`config.mk`:
```
export PLATFORM = ihp-sg13g2
export DESIGN_NAME = mem_access_stage
export DESIGN_NICKNAME = d
export VERILOG_FILES = /design/src/rtl/mem_access_stage.sv
export SDC_FILE = /design/constraint.sdc
export NUM_CORES = 1
export LEC_CHECK = 0
export BUFFER_PORTS_ARGS = -buffer_cell sg13g2_buf_2
export CAP_MARGIN = 15
export CORE_ASPECT_RATIO = 1.75
export CORE_MARGIN = 24
export CORE_UTILIZATION = 30
export CTS_BUF_LIST = sg13g2_buf_4
export CTS_CLUSTER_DIAMETER = 80
export DETAILED_ROUTE_END_ITERATION = 10
export GPL_TIMING_DRIVEN = 0
export PLACE_DENSITY = 0.55
export SYNTH_ARGS = -nofsm -noshare
export SYNTH_HDL_FRONTEND = slang
export SYNTH_SLANG_ARGS = --single-unit
```
`constraint.sdc`:
```
create_clock -name clk -period 2.9 [get_ports clk]
set_input_delay 0.29 -clock clk [delete_from_list [all_inputs] [get_ports clk]]
set_output_delay 0.29 -clock clk [all_outputs]
set_load 0.01 [all_outputs]
```
`src/rtl/mem_access_stage.sv`:
```
// MEM stage: req/ack data-bus master, load align/extend, store byte enables, pipeline stall.
// Ports: ex* from EX/MEM, bus* to memory, stall upstream, mem* to WB; `MISALIGN_TRAP_EN optional.
module mem_access_stage #(
  parameter int unsigned TIMEOUT_CYCLES = 255
) (
  input  logic        clk,
  input  logic        rst_n,
  input  logic        inValid,
  input  logic        memRead,
  input  logic        memWrite,
  input  logic [1:0]  memSize,
  input  logic        memUnsigned,
  input  logic [31:0] exNewPC,
  input  logic [31:0] exInstruction,
  input  logic [31:0] exAluOut,
  input  logic [31:0] exWriteData,
  input  logic [4:0]  exWriteReg,
  output logic        busReq,
  output logic        busWe,
  output logic [31:0] busAddr,
  output logic [31:0] busWdata,
  output logic [3:0]  busBe,
  input  logic        busAck,
  input  logic [31:0] busRdata,
  output logic        stall,
  output logic        memValid,
  output logic [31:0] memNewPC,
  output logic [31:0] memInstruction,
  output logic [31:0] memAluOut,
  output logic [31:0] memMemOut,
  output logic [4:0]  memWriteReg,
  output logic        memExc
);

  typedef enum logic {IDLE, BUS} state_t;

  localparam logic [7:0] TMO_LAST = 8'(TIMEOUT_CYCLES - 1);

  state_t      state;
  logic [7:0]  cnt;
  logic [1:0]  lane;
  logic [1:0]  size;
  logic        uns;
  logic        rd;

  logic        mem_op;
  logic        misalign;
  logic        accept;
  logic        timeout;
  logic [3:0]  be;
  logic [31:0] wdata;
  logic [7:0]  lb;
  logic [15:0] lh;
  logic [31:0] ldata;

  assign mem_op = inValid && (memRead || memWrite);

`ifdef MISALIGN_TRAP_EN
  always_comb begin
    misalign = 1'b0;
    unique case (1'b1)
      memSize == 2'b00: misalign = 1'b0;
      memSize == 2'b01: misalign = exAluOut[0];
      default:          misalign = |exAluOut[1:0];
    endcase
  end
`else
  assign misalign = 1'b0;
`endif

  assign accept  = (state == IDLE) && mem_op && !misalign;
  assign stall   = (state == BUS) || accept;
  assign timeout = !busAck && (cnt == TMO_LAST);

  // Reads enable all lanes; the lane is picked on the way back.
  always_comb begin
    be    = 4'hF;
    wdata = exWriteData;
    if (memWrite) begin
      unique case (1'b1)
        memSize == 2'b00: begin
          be    = 4'b0001 << exAluOut[1:0];
          wdata = {4{exWriteData[7:0]}};
        end
        memSize == 2'b01: begin
          be    = exAluOut[1] ? 4'b1100 : 4'b0011;
          wdata = {2{exWriteData[15:0]}};
        end
        default: ;
      endcase
    end
  end

  assign lb = busRdata[{lane, 3'b000} +: 8];
  assign lh = busRdata[{lane[1], 4'b0000} +: 16];

  always_comb begin
    ldata = busRdata;
    unique case (1'b1)
      size == 2'b00: ldata = {{24{lb[7] & ~uns}}, lb};
      size == 2'b01: ldata = {{16{lh[15] & ~uns}}, lh};
      default: ;
    endcase
    if (!rd) ldata = '0;
  end

  always_ff @(posedge clk or negedge rst_n) begin
    if (!rst_n) begin
      state          <= IDLE;
      cnt            <= '0;
      lane           <= '0;
      size           <= '0;
      uns            <= 1'b0;
      rd             <= 1'b0;
      busReq         <= 1'b0;
      busWe          <= 1'b0;
      busAddr        <= '0;
      busWdata       <= '0;
      busBe          <= '0;
      memValid       <= 1'b0;
      memNewPC       <= '0;
      memInstruction <= '0;
      memAluOut      <= '0;
      memMemOut      <= '0;
      memWriteReg    <= '0;
      memExc         <= 1'b0;
    end else begin
      memValid <= 1'b0;
      unique case (state)
        IDLE: begin
          if (inValid) begin
            memNewPC       <= exNewPC;
            memInstruction <= exInstruction;
            memAluOut      <= exAluOut;
            memWriteReg    <= exWriteReg;
            memMemOut      <= '0;
            memExc         <= 1'b0;
            if (accept) begin
              state    <= BUS;
              cnt      <= '0;
              busReq   <= 1'b1;
              busWe    <= memWrite;
              busAddr  <= {exAluOut[31:2], 2'b00};
              busBe    <= be;
              busWdata <= wdata;
              lane     <= exAluOut[1:0];
              size     <= memSize;
              uns      <= memUnsigned;
              rd       <= memRead;
            end else begin
              // Only a trapped misaligned access is a mem op here.
              memValid <= 1'b1;
              memExc   <= mem_op;
            end
          end
        end
        BUS: begin
          if (busAck || timeout) begin
            state     <= IDLE;
            busReq    <= 1'b0;
            busWe     <= 1'b0;
            memValid  <= 1'b1;
            memExc    <= !busAck;
            memMemOut <= busAck ? ldata : '0;
          end else begin
            cnt <= cnt + 8'd1;
          end
        end
      endcase
    end
  end

endmodule

```
==> results of run 1 <==
[worst max-delay path: stages (launching register included)]
cell and delay [ns]:
dfrbpq_1 0.19, buf_8 0.08, nor2b_1 0.05, buf_1 0.16, buf_2 0.19, buf_1 0.32
buf_2 0.21, buf_1 0.27, mux2_1 0.22
[layout by cell type (no fill, tap or decap), types with 3 or more instances in the layout]
master and instances:
a21o_1 16, a21oi_1 22, a221oi_1 7, a22oi_1 21, and2_1 15, buf_1 101, buf_2 393, buf_4 39
buf_8 5, dfrbpq_1 218, dlygate4sd3_1 5, inv_1 7, mux2_1 154, nand2_1 79, nand2b_1 5, nand3_1 47
nor2_1 15, nor2b_1 10, nor4_1 3, o21ai_1 40, or2_1 5, xnor2_1 3
[worst paths after layout]
path / to / slack [ns]
worst max-delay path: memAluOut[30] / 1.08
worst min-delay path: memNewPC[30] / 0.08
worst max register to register: memAluOut[30] / 1.08
worst min register to register: memExc / 0.29
max in group asynchronous: memAluOut[19] / 1.54
min in group asynchronous: busAddr[26] / 0.45
[per-layer routing]
metal / wire length (um) / share of wire [%] / up-vias
Metal4: 803 / 1.6 / 0
Metal1: - / - / 3707
Metal5: 0 / 0 / -
Metal2: 23500 / 48 / 3374
Metal3: 24700 / 50 / 113
[synthesized netlist by cell type (2+ instances only)]
library cell,instances
xor2_1,2
a22oi_1,21
or2_1,5
and2_1,15
nand2b_1,5
inv_1,6
nor2_1,15
nor4_1,3
a21oi_1,22
nand3_1,47
buf_1,23
mux2_1,154
buf_8,5
nor2b_1,10
a21o_1,16
buf_2,17
o21ai_1,40
nor2_2,2
nand2_1,79
xnor2_1,3
a221oi_1,7
buf_4,6
dfrbpq_1,218
[sequential cells by signal (all words and copies together), names as in the netlist, 2 cells and up]
name and cells:
busAddr 30, busBe 4, busWdata 32, cnt 8
lane 2, memAluOut 32, memInstruction 32, memMemOut 32
memNewPC 32, memWriteReg 5, size 2
[cell type report]
type	count	share of cell area [%]
buffer	51	2.47
clock buffer	33	2.25
clock inverter	2	0.0767
inverter	6	0.153
multi-input combinational	449	25.8
sequential	218	50.2
tie	2	0.0682
timing repair buffer	459	19.1
[cell families after synthesis]
logic type                Yosys count
xor gates and xnor gates            5
buffers and inverters              57
DFF                               218
AOI/OAI and AO/OA                 106
and+or+nand+nor                   184
muxes                             154
other                               1
[power by group through the flow]
| stage | registers (mW) | clock network (mW) | logic, mW |
|---|---|---|---|
| 2_1_floorplan | 5.64 | 0 | 0.785 |
| 3_5_place_dp | 5.51 | 0 | 2.10 |
| 4_1_cts | 5.46 | 1.13 | 2.10 |
| 3_3_place_gp | 5.54 | 0 | 2.02 |
| 5_1_grt | 5.52 | 1.25 | 2.24 |
| 6_report | 5.45 | 1.10 | 2.05 |
==> results.py, run 1 <==
metrics = {
    "cells_and_area": {
        "drive_gt1_share_pct": 36.1,
        "area_growth_pct": 27.3,
        "antenna_cells": 0,
        "multi_input_area_um2": 5490,
        "nets": 1394,
        "post-route-util_pct": 38.6,
        "fillers": 3454,
        "final_cells": 1220,
        "final_cell_area_um2": 21300,
        "register_area_um2": 10700,
    },
    "detailed_routing": {
        "viasPerCell": 5.90,
        "drt_iter0_markers": 343,
        "wl_um": 48900,
        "routedWlPerCell_um": 40.1,
        "vias": 7194,
        "drt-pass1-iter-count": 5,
        "postRouteAntennaNets": 0,
        "drc": 0,
    },
    "worst_setup_path": {
        "crit_type": "flip-flop to flip-flop",
        "startpoint_type": "flip-flop",
        "ff2ff_path_depth": 8,
        "cp.required_ns": 3.17,
        "path_max_fanout": 8,
        "crit_start": "state",
        "cp-end-kind": "flip-flop",
        "cp.arrival_ns": 2.09,
        "r2r-start": "state",
    },
    "grt": {
        "grt_max_degree": 9,
        "grt_use_total_pct": 7.74,
        "grt_pass1_vias": 8015,
        "antenna_found_initial": 0,
        "metal4_usage_pct": 0,
        "grt.busiest_layer": "Metal2",
        "grt-ovfl-total": 0,
        "grt_pass1_wl_um": 68500,
        "use_metal3_pct": 13.7,
        "grt_use_metal2_pct": 17.6,
    },
    "sta": {
        "setup-violations-final": 0,
        "rsz0062_at_grt": "false",
        "hold_viol_final": 0,
        "holdWs_ns": 0.0823,
        "finClkSkew_ns": 0.0198,
        "slew_violations": 0,
        "fin_setup_tns_ns": 0,
        "maxSlewHeadroom_pct": 86.0,
        "fin_crit_ns": 1.82,
        "finalCritPeriodShare_pct": 62.6,
        "setup_slack_ns": 1.08,
        "fanout_violations": 0,
        "max_freq_mhz": 551,
        "worst_slew_pin_slew_ns": 0.350,
    },
    "power": {
        "swShare_pct": 22.8,
        "p_seq_share_pct": 63.4,
        "pwr-share-clk_pct": 12.7,
        "leakagePower_nw": 2240,
        "ir_worst_vdd_mv": 4.05,
        "netSwitchingPower_mw": 1.96,
        "p_per_area_nw_per_um2": 404,
        "total_power_mw": 8.60,
        "internal_power_mw": 6.64,
        "pwr-share-comb_pct": 23.8,
    },
    "min_path": {
        "hold_class": "input pin to flip-flop",
        "holdCritStartpoint": "exNewPC[30]",
        "hold_depth": 2,
    },
    "synthesis": {
        "synthTopCellsByArea": "dfrbpq_1 64%, mux2_1 17%, nand2_1 3.4%",
        "synth.yosys.warnings": 1,
        "synth_top_area_share_pct": 63.8,
        "synth-xor-area-share_pct": 0.434,
        "synth_mux_area_share_pct": 16.7,
        "synth-main-ff-cell": "dfrbpq_1",
        "synth.ff_latch_count": 218,
        "synth-compound-area-share_pct": 6.55,
        "synth_comb_area_leader": "multiplexers",
        "synth-seq-area-share_pct": 63.8,
        "syn_inst": 725,
        "syn_area_per_cell_um2": 23.1,
        "synthSimpleGateAreaFrac_pct": 9.11,
        "synth_area_um2": 16700,
        "ys_types": 27,
        "synth_largest_area_cell": "dfrbpq_1",
    },
    "die": {
        "fp.coreArea_um2": 55200,
        "die_h_um": 360,
        "io_pins": 380,
        "initial_core_util_pct": 30.3,
        "num_rows": 82,
        "n_tap_cell": 0,
        "dieArea_um2": 81600,
        "chipWidth_um": 227,
    },
    "clocking": {
        "cts.sinks": 218,
        "cts_setup_buffers": 0,
        "tritoncts": "built",
        "clk_latency_ns": 0.40,
        "clk_pin_slew_ns": 0.06,
        "cts_hold_buf": 0,
        "cts.htree.levels": 2,
        "cts-root-buf": "buf_4",
        "cts_resized": 0,
        "clock_tree.buffer_depth": 3,
        "numCtsBuffers": 33,
    },
    "placement": {
        "dp_cells": 1180,
        "hpwlAfterDp_um": 40700,
        "io_buffers": 376,
        "dpl_cell_area_um2": 20700,
        "gp_congestion": 0.578,
        "place_ws_ns": 0.794,
    },
    "outcome": {
        "status": "complete, no violations",
    },
    "job": {
        "max_cap_viol_count": 0,
    },
}
(Power assumes the default switching activity.)
==> run 2, diff against run 1 <==
Clock period 2.9 ns to 1.72 ns, I/O delays scaled along.
==> run 2 against run 1 <==
Critical path depth is 1 higher. Non-clock buffer count is 160 higher. Largest cell class unchanged. Register-to-register slack worse by 0.95 ns. First-iteration DRC count is 21% higher. Via count is 9.9% higher. Clock skew is 0.0022 ns higher. Clock power is 69% higher. Final cell count is 13% higher. Clock-buffer cell count stayed put. Critical endpoint is now memMemOut[3]. Flip-flop and latch count stayed put. Global-route usage is 0.43 points higher. Sequential power is 69% higher.
==> results.py, run 2 (synthesized netlist as in run 1, its figures left out) <==
metrics = {
    "grt": {
        "grt_pass1_vias": 8753,
        "grt_use_total_pct": 8.18,
        "grt_max_degree": 9,
        "grt-ovfl-total": 0,
        "antenna_found_initial": 0,
        "grt_pass1_wl_um": 73100,
    },
    "detailed_routing": {
        "viasPerCell": 5.73,
        "wl_um": 51800,
        "routedWlPerCell_um": 37.6,
        "dr_wl_metal3_um": 25300,
        "wl_metal4_um": 912,
        "drc": 0,
        "drt-pass1-iter-count": 4,
        "metal2Wirelength_um": 25600,
        "vias": 7905,
        "postRouteAntennaNets": 0,
        "drt_iter0_markers": 416,
    },
    "min_path": {
        "hold_depth": 4,
        "hold_class": "input pin to flip-flop",
        "holdCritStartpoint": "busAck",
        "min_to": "cnt[0]",
    },
    "sta": {
        "fanout_violations": 0,
        "rsz0062_at_grt": "false",
        "fin_crit_ns": 1.59,
        "hold_viol_final": 0,
        "setup-violations-final": 0,
        "finalCritPeriodShare_pct": 92.3,
        "slew_violations": 0,
        "maxSlewHeadroom_pct": 87.9,
        "worst_slew_pin_slew_ns": 0.302,
        "setup_slack_ns": 0.132,
        "finClkSkew_ns": 0.0220,
        "max_freq_mhz": 630,
    },
    "job": {
        "max_cap_viol_count": 0,
    },
    "cells_and_area": {
        "fillers": 3214,
        "drive_gt1_share_pct": 32.9,
        "final_common_cell": "buf_2",
        "area_growth_pct": 43.1,
        "antenna_cells": 0,
        "nets": 1554,
        "final_cells": 1380,
        "final_cell_mix": "403 x buf_2, 218 x dfrbpq_1, 165 x dlygate4sd3_1, 154 x mux2_1, 90 x buf_1",
    },
    "die": {
        "n_tap_cell": 0,
        "num_rows": 82,
        "io_pins": 380,
        "initial_core_util_pct": 30.3,
        "die_h_um": 360,
        "chipWidth_um": 227,
        "dieArea_um2": 81600,
        "fp.coreArea_um2": 55200,
    },
    "outcome": {
        "status": "complete, no violations",
    },
    "worst_setup_path": {
        "cp.arrival_ns": 1.86,
        "r2r_end": "memMemOut[3]",
        "path_max_fanout": 8,
        "startpoint_type": "flip-flop",
        "r2r-start": "size[1]",
        "cp-end-kind": "flip-flop",
        "cp.required_ns": 1.99,
        "crit_type": "flip-flop to flip-flop",
        "r2r_setup_slack_ns": 0.13,
        "ff2ff_path_depth": 9,
    },
    "placement": {
        "hpwlAfterDp_um": 40700,
        "gp_congestion": 0.578,
        "io_buffers": 376,
        "place_ws_ns": -0.268,
        "dp_cells": 1180,
    },
    "clocking": {
        "cts-root-buf": "buf_4",
        "clock_tree.buffer_depth": 3,
        "numCtsBuffers": 33,
        "cts.htree.levels": 2,
        "clk_latency_ns": 0.40,
        "clk_pin_slew_ns": 0.06,
        "cts.sinks": 218,
        "cts_setup_buffers": 0,
        "tritoncts": "built",
    },
    "power": {
        "leakagePower_nw": 2150,
        "p_per_area_nw_per_um2": 619,
        "ir_worst_vdd_mv": 7.30,
    },
}
## run 2: cell types whose count changed in the layout (fill, tap and decap cells not counted), sizes merged
cell | before | now
dlygate4sd3 | 5 | 165
## run 2: worst max-delay path by stage
stage,start,end,slack [ns],cells past startpoint
detailed placement,inValid,memAluOut[23],-0.27,8
CTS,state,memAluOut[17],0.008,8
global route,state,memAluOut[30],0.003,8
finish,size[1],memMemOut[3],0.13,9
floorplan,lane[1],memMemOut[21],0.60,9
global placement,rst_n,memInstruction[6],-1.50,1
## run 2: power breakdown
part | internal [mW] | switching (mW)
Combinational | 1.98 | 1.77
Sequential | 8.72 | 0.489
Clock | 0.717 | 1.14
## run 2: area by class of cell
type                       instances  area [um^2]  area share (%)
sequential                       218        10700            44.6
timing repair buffer             619         6700            28.0
multi-input combinational        449         5490            22.9
buffer                            51          526            2.20
clock buffer                      33          479            2.00
inverter                           6         32.7           0.136
clock inverter                     2         16.3          0.0682
tie                                2         14.5          0.0606
## run 2: critical path, cell delays in order (launching register included)
cell and delay (ns):
dfrbpq_1 0.20, buf_2 0.10, buf_1 0.17, nor2b_2 0.10, buf_2 0.11, buf_1 0.16, and2_1 0.13, a221oi_1 0.03
dlygate4sd3_1 0.41, o21ai_1 0.08
## run 2: timing repair
item,4_1_cts,5_1_grt
endpoints found under the hold margin,184,9
hold buffers,156,9
endpoints found under the setup margin,56,72
resized for setup,3,11
## run 2: layer usage
layer | part of all wire, % | vias up | global-route usage (%)
Metal5 | 0 | - | 0
Metal4 | 1.8 | 0 | 0
Metal3 | 49 | 110 | 14.1
Metal2 | 49 | 3773 | 19.0
Metal1 | - | 4022 | -
## run 2: metrics by stage
step           hold WS [ns]  TNS, ns  total power [mW]  instance area, um^2  utilization [%]
2_1_floorplan         0.268        0              10.8                16700                -
3_3_place_gp          0.270  -295.04              12.7                20200             36.5
3_5_place_dp          0.275    -9.75              12.8                20700             37.5
4_1_cts             0.00341        0              14.9                23800             43.1
5_1_grt             0.00672        0              15.5                23900             43.4
6_report             0.0744        0              14.8                23900             43.4
==> run 3, diff against run 2 <==
Settings changed: ABC_AREA set to 1.
==> run 3 against run 2 <==
Synthesized cell count up 28%. Combinational power up 59%. Clock skew is 0.0011 ns higher. Non-clock buffer count shrank 10. Critical path type is now input pin to flip-flop. Register-to-register slack gained 0.02 ns. Global-route usage increased by 0.22 points. Worst setup slack got worse by 0.019 ns. First-iteration DRC count increased by 12%. Routed wire length rose by 4.4%. Critical path depth rose by 3. Die area up 2.2%.
==> results.py, run 3 <==
metrics = {
    "worst_setup_path": {
        "ff2ff_path_depth": 9,
        "cp-end-kind": "flip-flop",
        "startpoint_type": "input pin",
        "cp.arrival_ns": 1.88,
        "crit_type": "input pin to flip-flop",
        "cp.required_ns": 2.00,
        "path_max_fanout": 8,
    },
    "cells_and_area": {
        "nets": 1740,
        "drive_gt1_share_pct": 28.7,
        "antenna_cells": 0,
        "final_cell_area_um2": 24000,
        "final_cell_mix": "398 x buf_2, 248 x nand2_1, 218 x dfrbpq_1, 141 x dlygate4sd3_1, 116 x buf_1",
        "area_growth_pct": 39.9,
        "fillers": 3430,
        "final_common_cell": "buf_2",
    },
    "die": {
        "n_tap_cell": 0,
        "num_rows": 83,
        "initial_core_util_pct": 30.4,
        "fp.coreArea_um2": 56600,
        "dieArea_um2": 83500,
        "io_pins": 380,
        "chipWidth_um": 229,
        "die_h_um": 365,
    },
    "grt": {
        "grt_pass1_vias": 9418,
        "grt_use_total_pct": 8.39,
        "grt_pass1_wl_um": 76700,
        "antenna_found_initial": 0,
        "grt-ovfl-total": 0,
        "grt_max_degree": 9,
    },
    "clocking": {
        "clock_tree.buffer_depth": 3,
        "numCtsBuffers": 33,
        "tritoncts": "built",
        "clk_latency_ns": 0.40,
        "cts-root-buf": "buf_4",
        "cts_setup_buffers": 0,
        "cts.htree.levels": 2,
        "clk_pin_slew_ns": 0.06,
        "cts.sinks": 218,
    },
    "synthesis": {
        "synth_top_area_share_pct": 62.1,
        "synth-seq-area-share_pct": 62.1,
        "ys_types": 24,
        "synth_area_um2": 17200,
        "syn_area_per_cell_um2": 18.6,
        "synth_largest_area_cell": "dfrbpq_1",
        "synth.yosys.warnings": 1,
        "synth_commonest_cells": "248 x nand2_1, 218 x dfrbpq_1, 86 x mux2_1, 82 x o21ai_1, 65 x inv_1",
        "synth.most_common_cell": "nand2_1",
        "synth.ff_latch_count": 218,
        "syn_inst": 925,
        "synth-main-ff-cell": "dfrbpq_1",
        "synthTopCellsByArea": "dfrbpq_1 62%, nand2_1 10%, mux2_1 9.1%",
    },
    "power": {
        "p_per_area_nw_per_um2": 769,
        "leakagePower_nw": 2210,
        "ir_worst_vdd_mv": 8.67,
    },
    "detailed_routing": {
        "postRouteAntennaNets": 0,
        "drc": 0,
        "routedWlPerCell_um": 34.6,
        "viasPerCell": 5.59,
        "wl_um": 54100,
        "vias": 8747,
        "drt_iter0_markers": 465,
        "drt-pass1-iter-count": 4,
    },
    "sta": {
        "setup_slack_ns": 0.113,
        "fin_setup_tns_ns": 0,
        "setup-violations-final": 0,
        "max_freq_mhz": 622,
        "maxSlewHeadroom_pct": 85.8,
        "fin_crit_ns": 1.61,
        "hold_viol_final": 0,
        "rsz0062_at_grt": "false",
        "finalCritPeriodShare_pct": 93.4,
        "fanout_violations": 0,
        "worst_slew_pin_slew_ns": 0.357,
        "slew_violations": 0,
        "finClkSkew_ns": 0.0230,
    },
    "placement": {
        "hpwlAfterDp_um": 43400,
        "place_ws_ns": 0.0648,
        "io_buffers": 376,
        "gp_congestion": 0.578,
        "dpl_cell_area_um2": 21200,
    },
    "min_path": {
        "hold_depth": 5,
        "hold_class": "input pin to flip-flop",
    },
    "outcome": {
        "status": "complete, no violations",
    },
    "job": {
        "max_cap_viol_count": 0,
    },
}
-- run 3: cell count changes after synthesis, moves of 11 or more --
cell / before / now
nor2_1: 15 / 29
inv_1: 6 / 65
nand3_1: 47 / 34
a22oi_1: 21 / 32
and2_1: 15 / 0
o21ai_1: 40 / 82
a21o_1: 16 / 1
mux2_1: 154 / 86
a21oi_1: 22 / 36
nand2_1: 79 / 248
-- run 3: cell type report --
class	instances	area [um^2]	area share [%]
plain buffers	55	470	1.95
clock buffers	33	479	1.99
clock inverters	2	18.1	0.0754
inverters	69	386	1.61
multi-input cells	582	5640	23.5
flip-flops and latches	218	10700	44.4
tie cells	2	14.5	0.0604
repair buffers	605	6360	26.4
-- run 3: cells by family after synthesis --
logic type	count (synthesis)	synth area share, %
compound gates	151	8.32
flops	218	62.1
simple gates	345	15.4
mux	86	9.08
other cells	1	0.0422
buf+inv	124	4.98
-- run 3: routing by layer --
layer	routed length, um	track usage, %
Metal3	24300	13.3
Metal5	0	0
Metal2	28100	20.8
Metal4	1730	0.218
-- run 3: worst paths after layout --
kind / startpoint / end / slack [ns]
max: memWrite / busWdata[18] / 0.11
min: busRdata[17] / memMemOut[17] / 0.06
max reg2reg: state / busWdata[18] / 0.15
min reg2reg: memMemOut[2] / memMemOut[2] / 0.29
max in group asynchronous: rst_n / memMemOut[1] / 0.51
min in group asynchronous: rst_n / memMemOut[16] / 0.31
-- run 3: what timing repair did --
action	CTS	global route
hold buffers	140	1
endpoints found under the hold margin	169	1
resized for setup	0	3
setup endpoints to repair	0	20
-- run 3: report_power, final --
part	switching (mW)	total, mW	internal, mW
Sequential	0.764	10.7	9.90
Clock	1.16	1.88	0.719
Combinational	3.16	5.96	2.80
-- run 3: metrics by stage --
| stage | power, mW | instances | utilization, % | hold slack (ns) |
|---|---|---|---|---|
| 2_1_floorplan | 13.3 | 926 | - | 0.253 |
| 6_report | 18.5 | 1566 | 42.5 | 0.0554 |
| 5_1_grt | 19.5 | 1566 | 42.5 | 0.00574 |
| 3_3_place_gp | 16.4 | 1302 | 36.4 | 0.277 |
| 3_5_place_dp | 16.6 | 1390 | 37.5 | 0.281 |
| 4_1_cts | 18.7 | 1565 | 42.4 | 0.00361 |
-- run 3: critical path, stage by stage --
cell and delay [ns]:
buf_2 0.08, inv_2 0.09, nor2_1 0.05, buf_2 0.10
buf_1 0.19, inv_2 0.09, buf_1 0.19, buf_2 0.15
buf_1 0.21, nand2_1 0.09, a22oi_1 0.09, dlygate4sd3_1 0.38
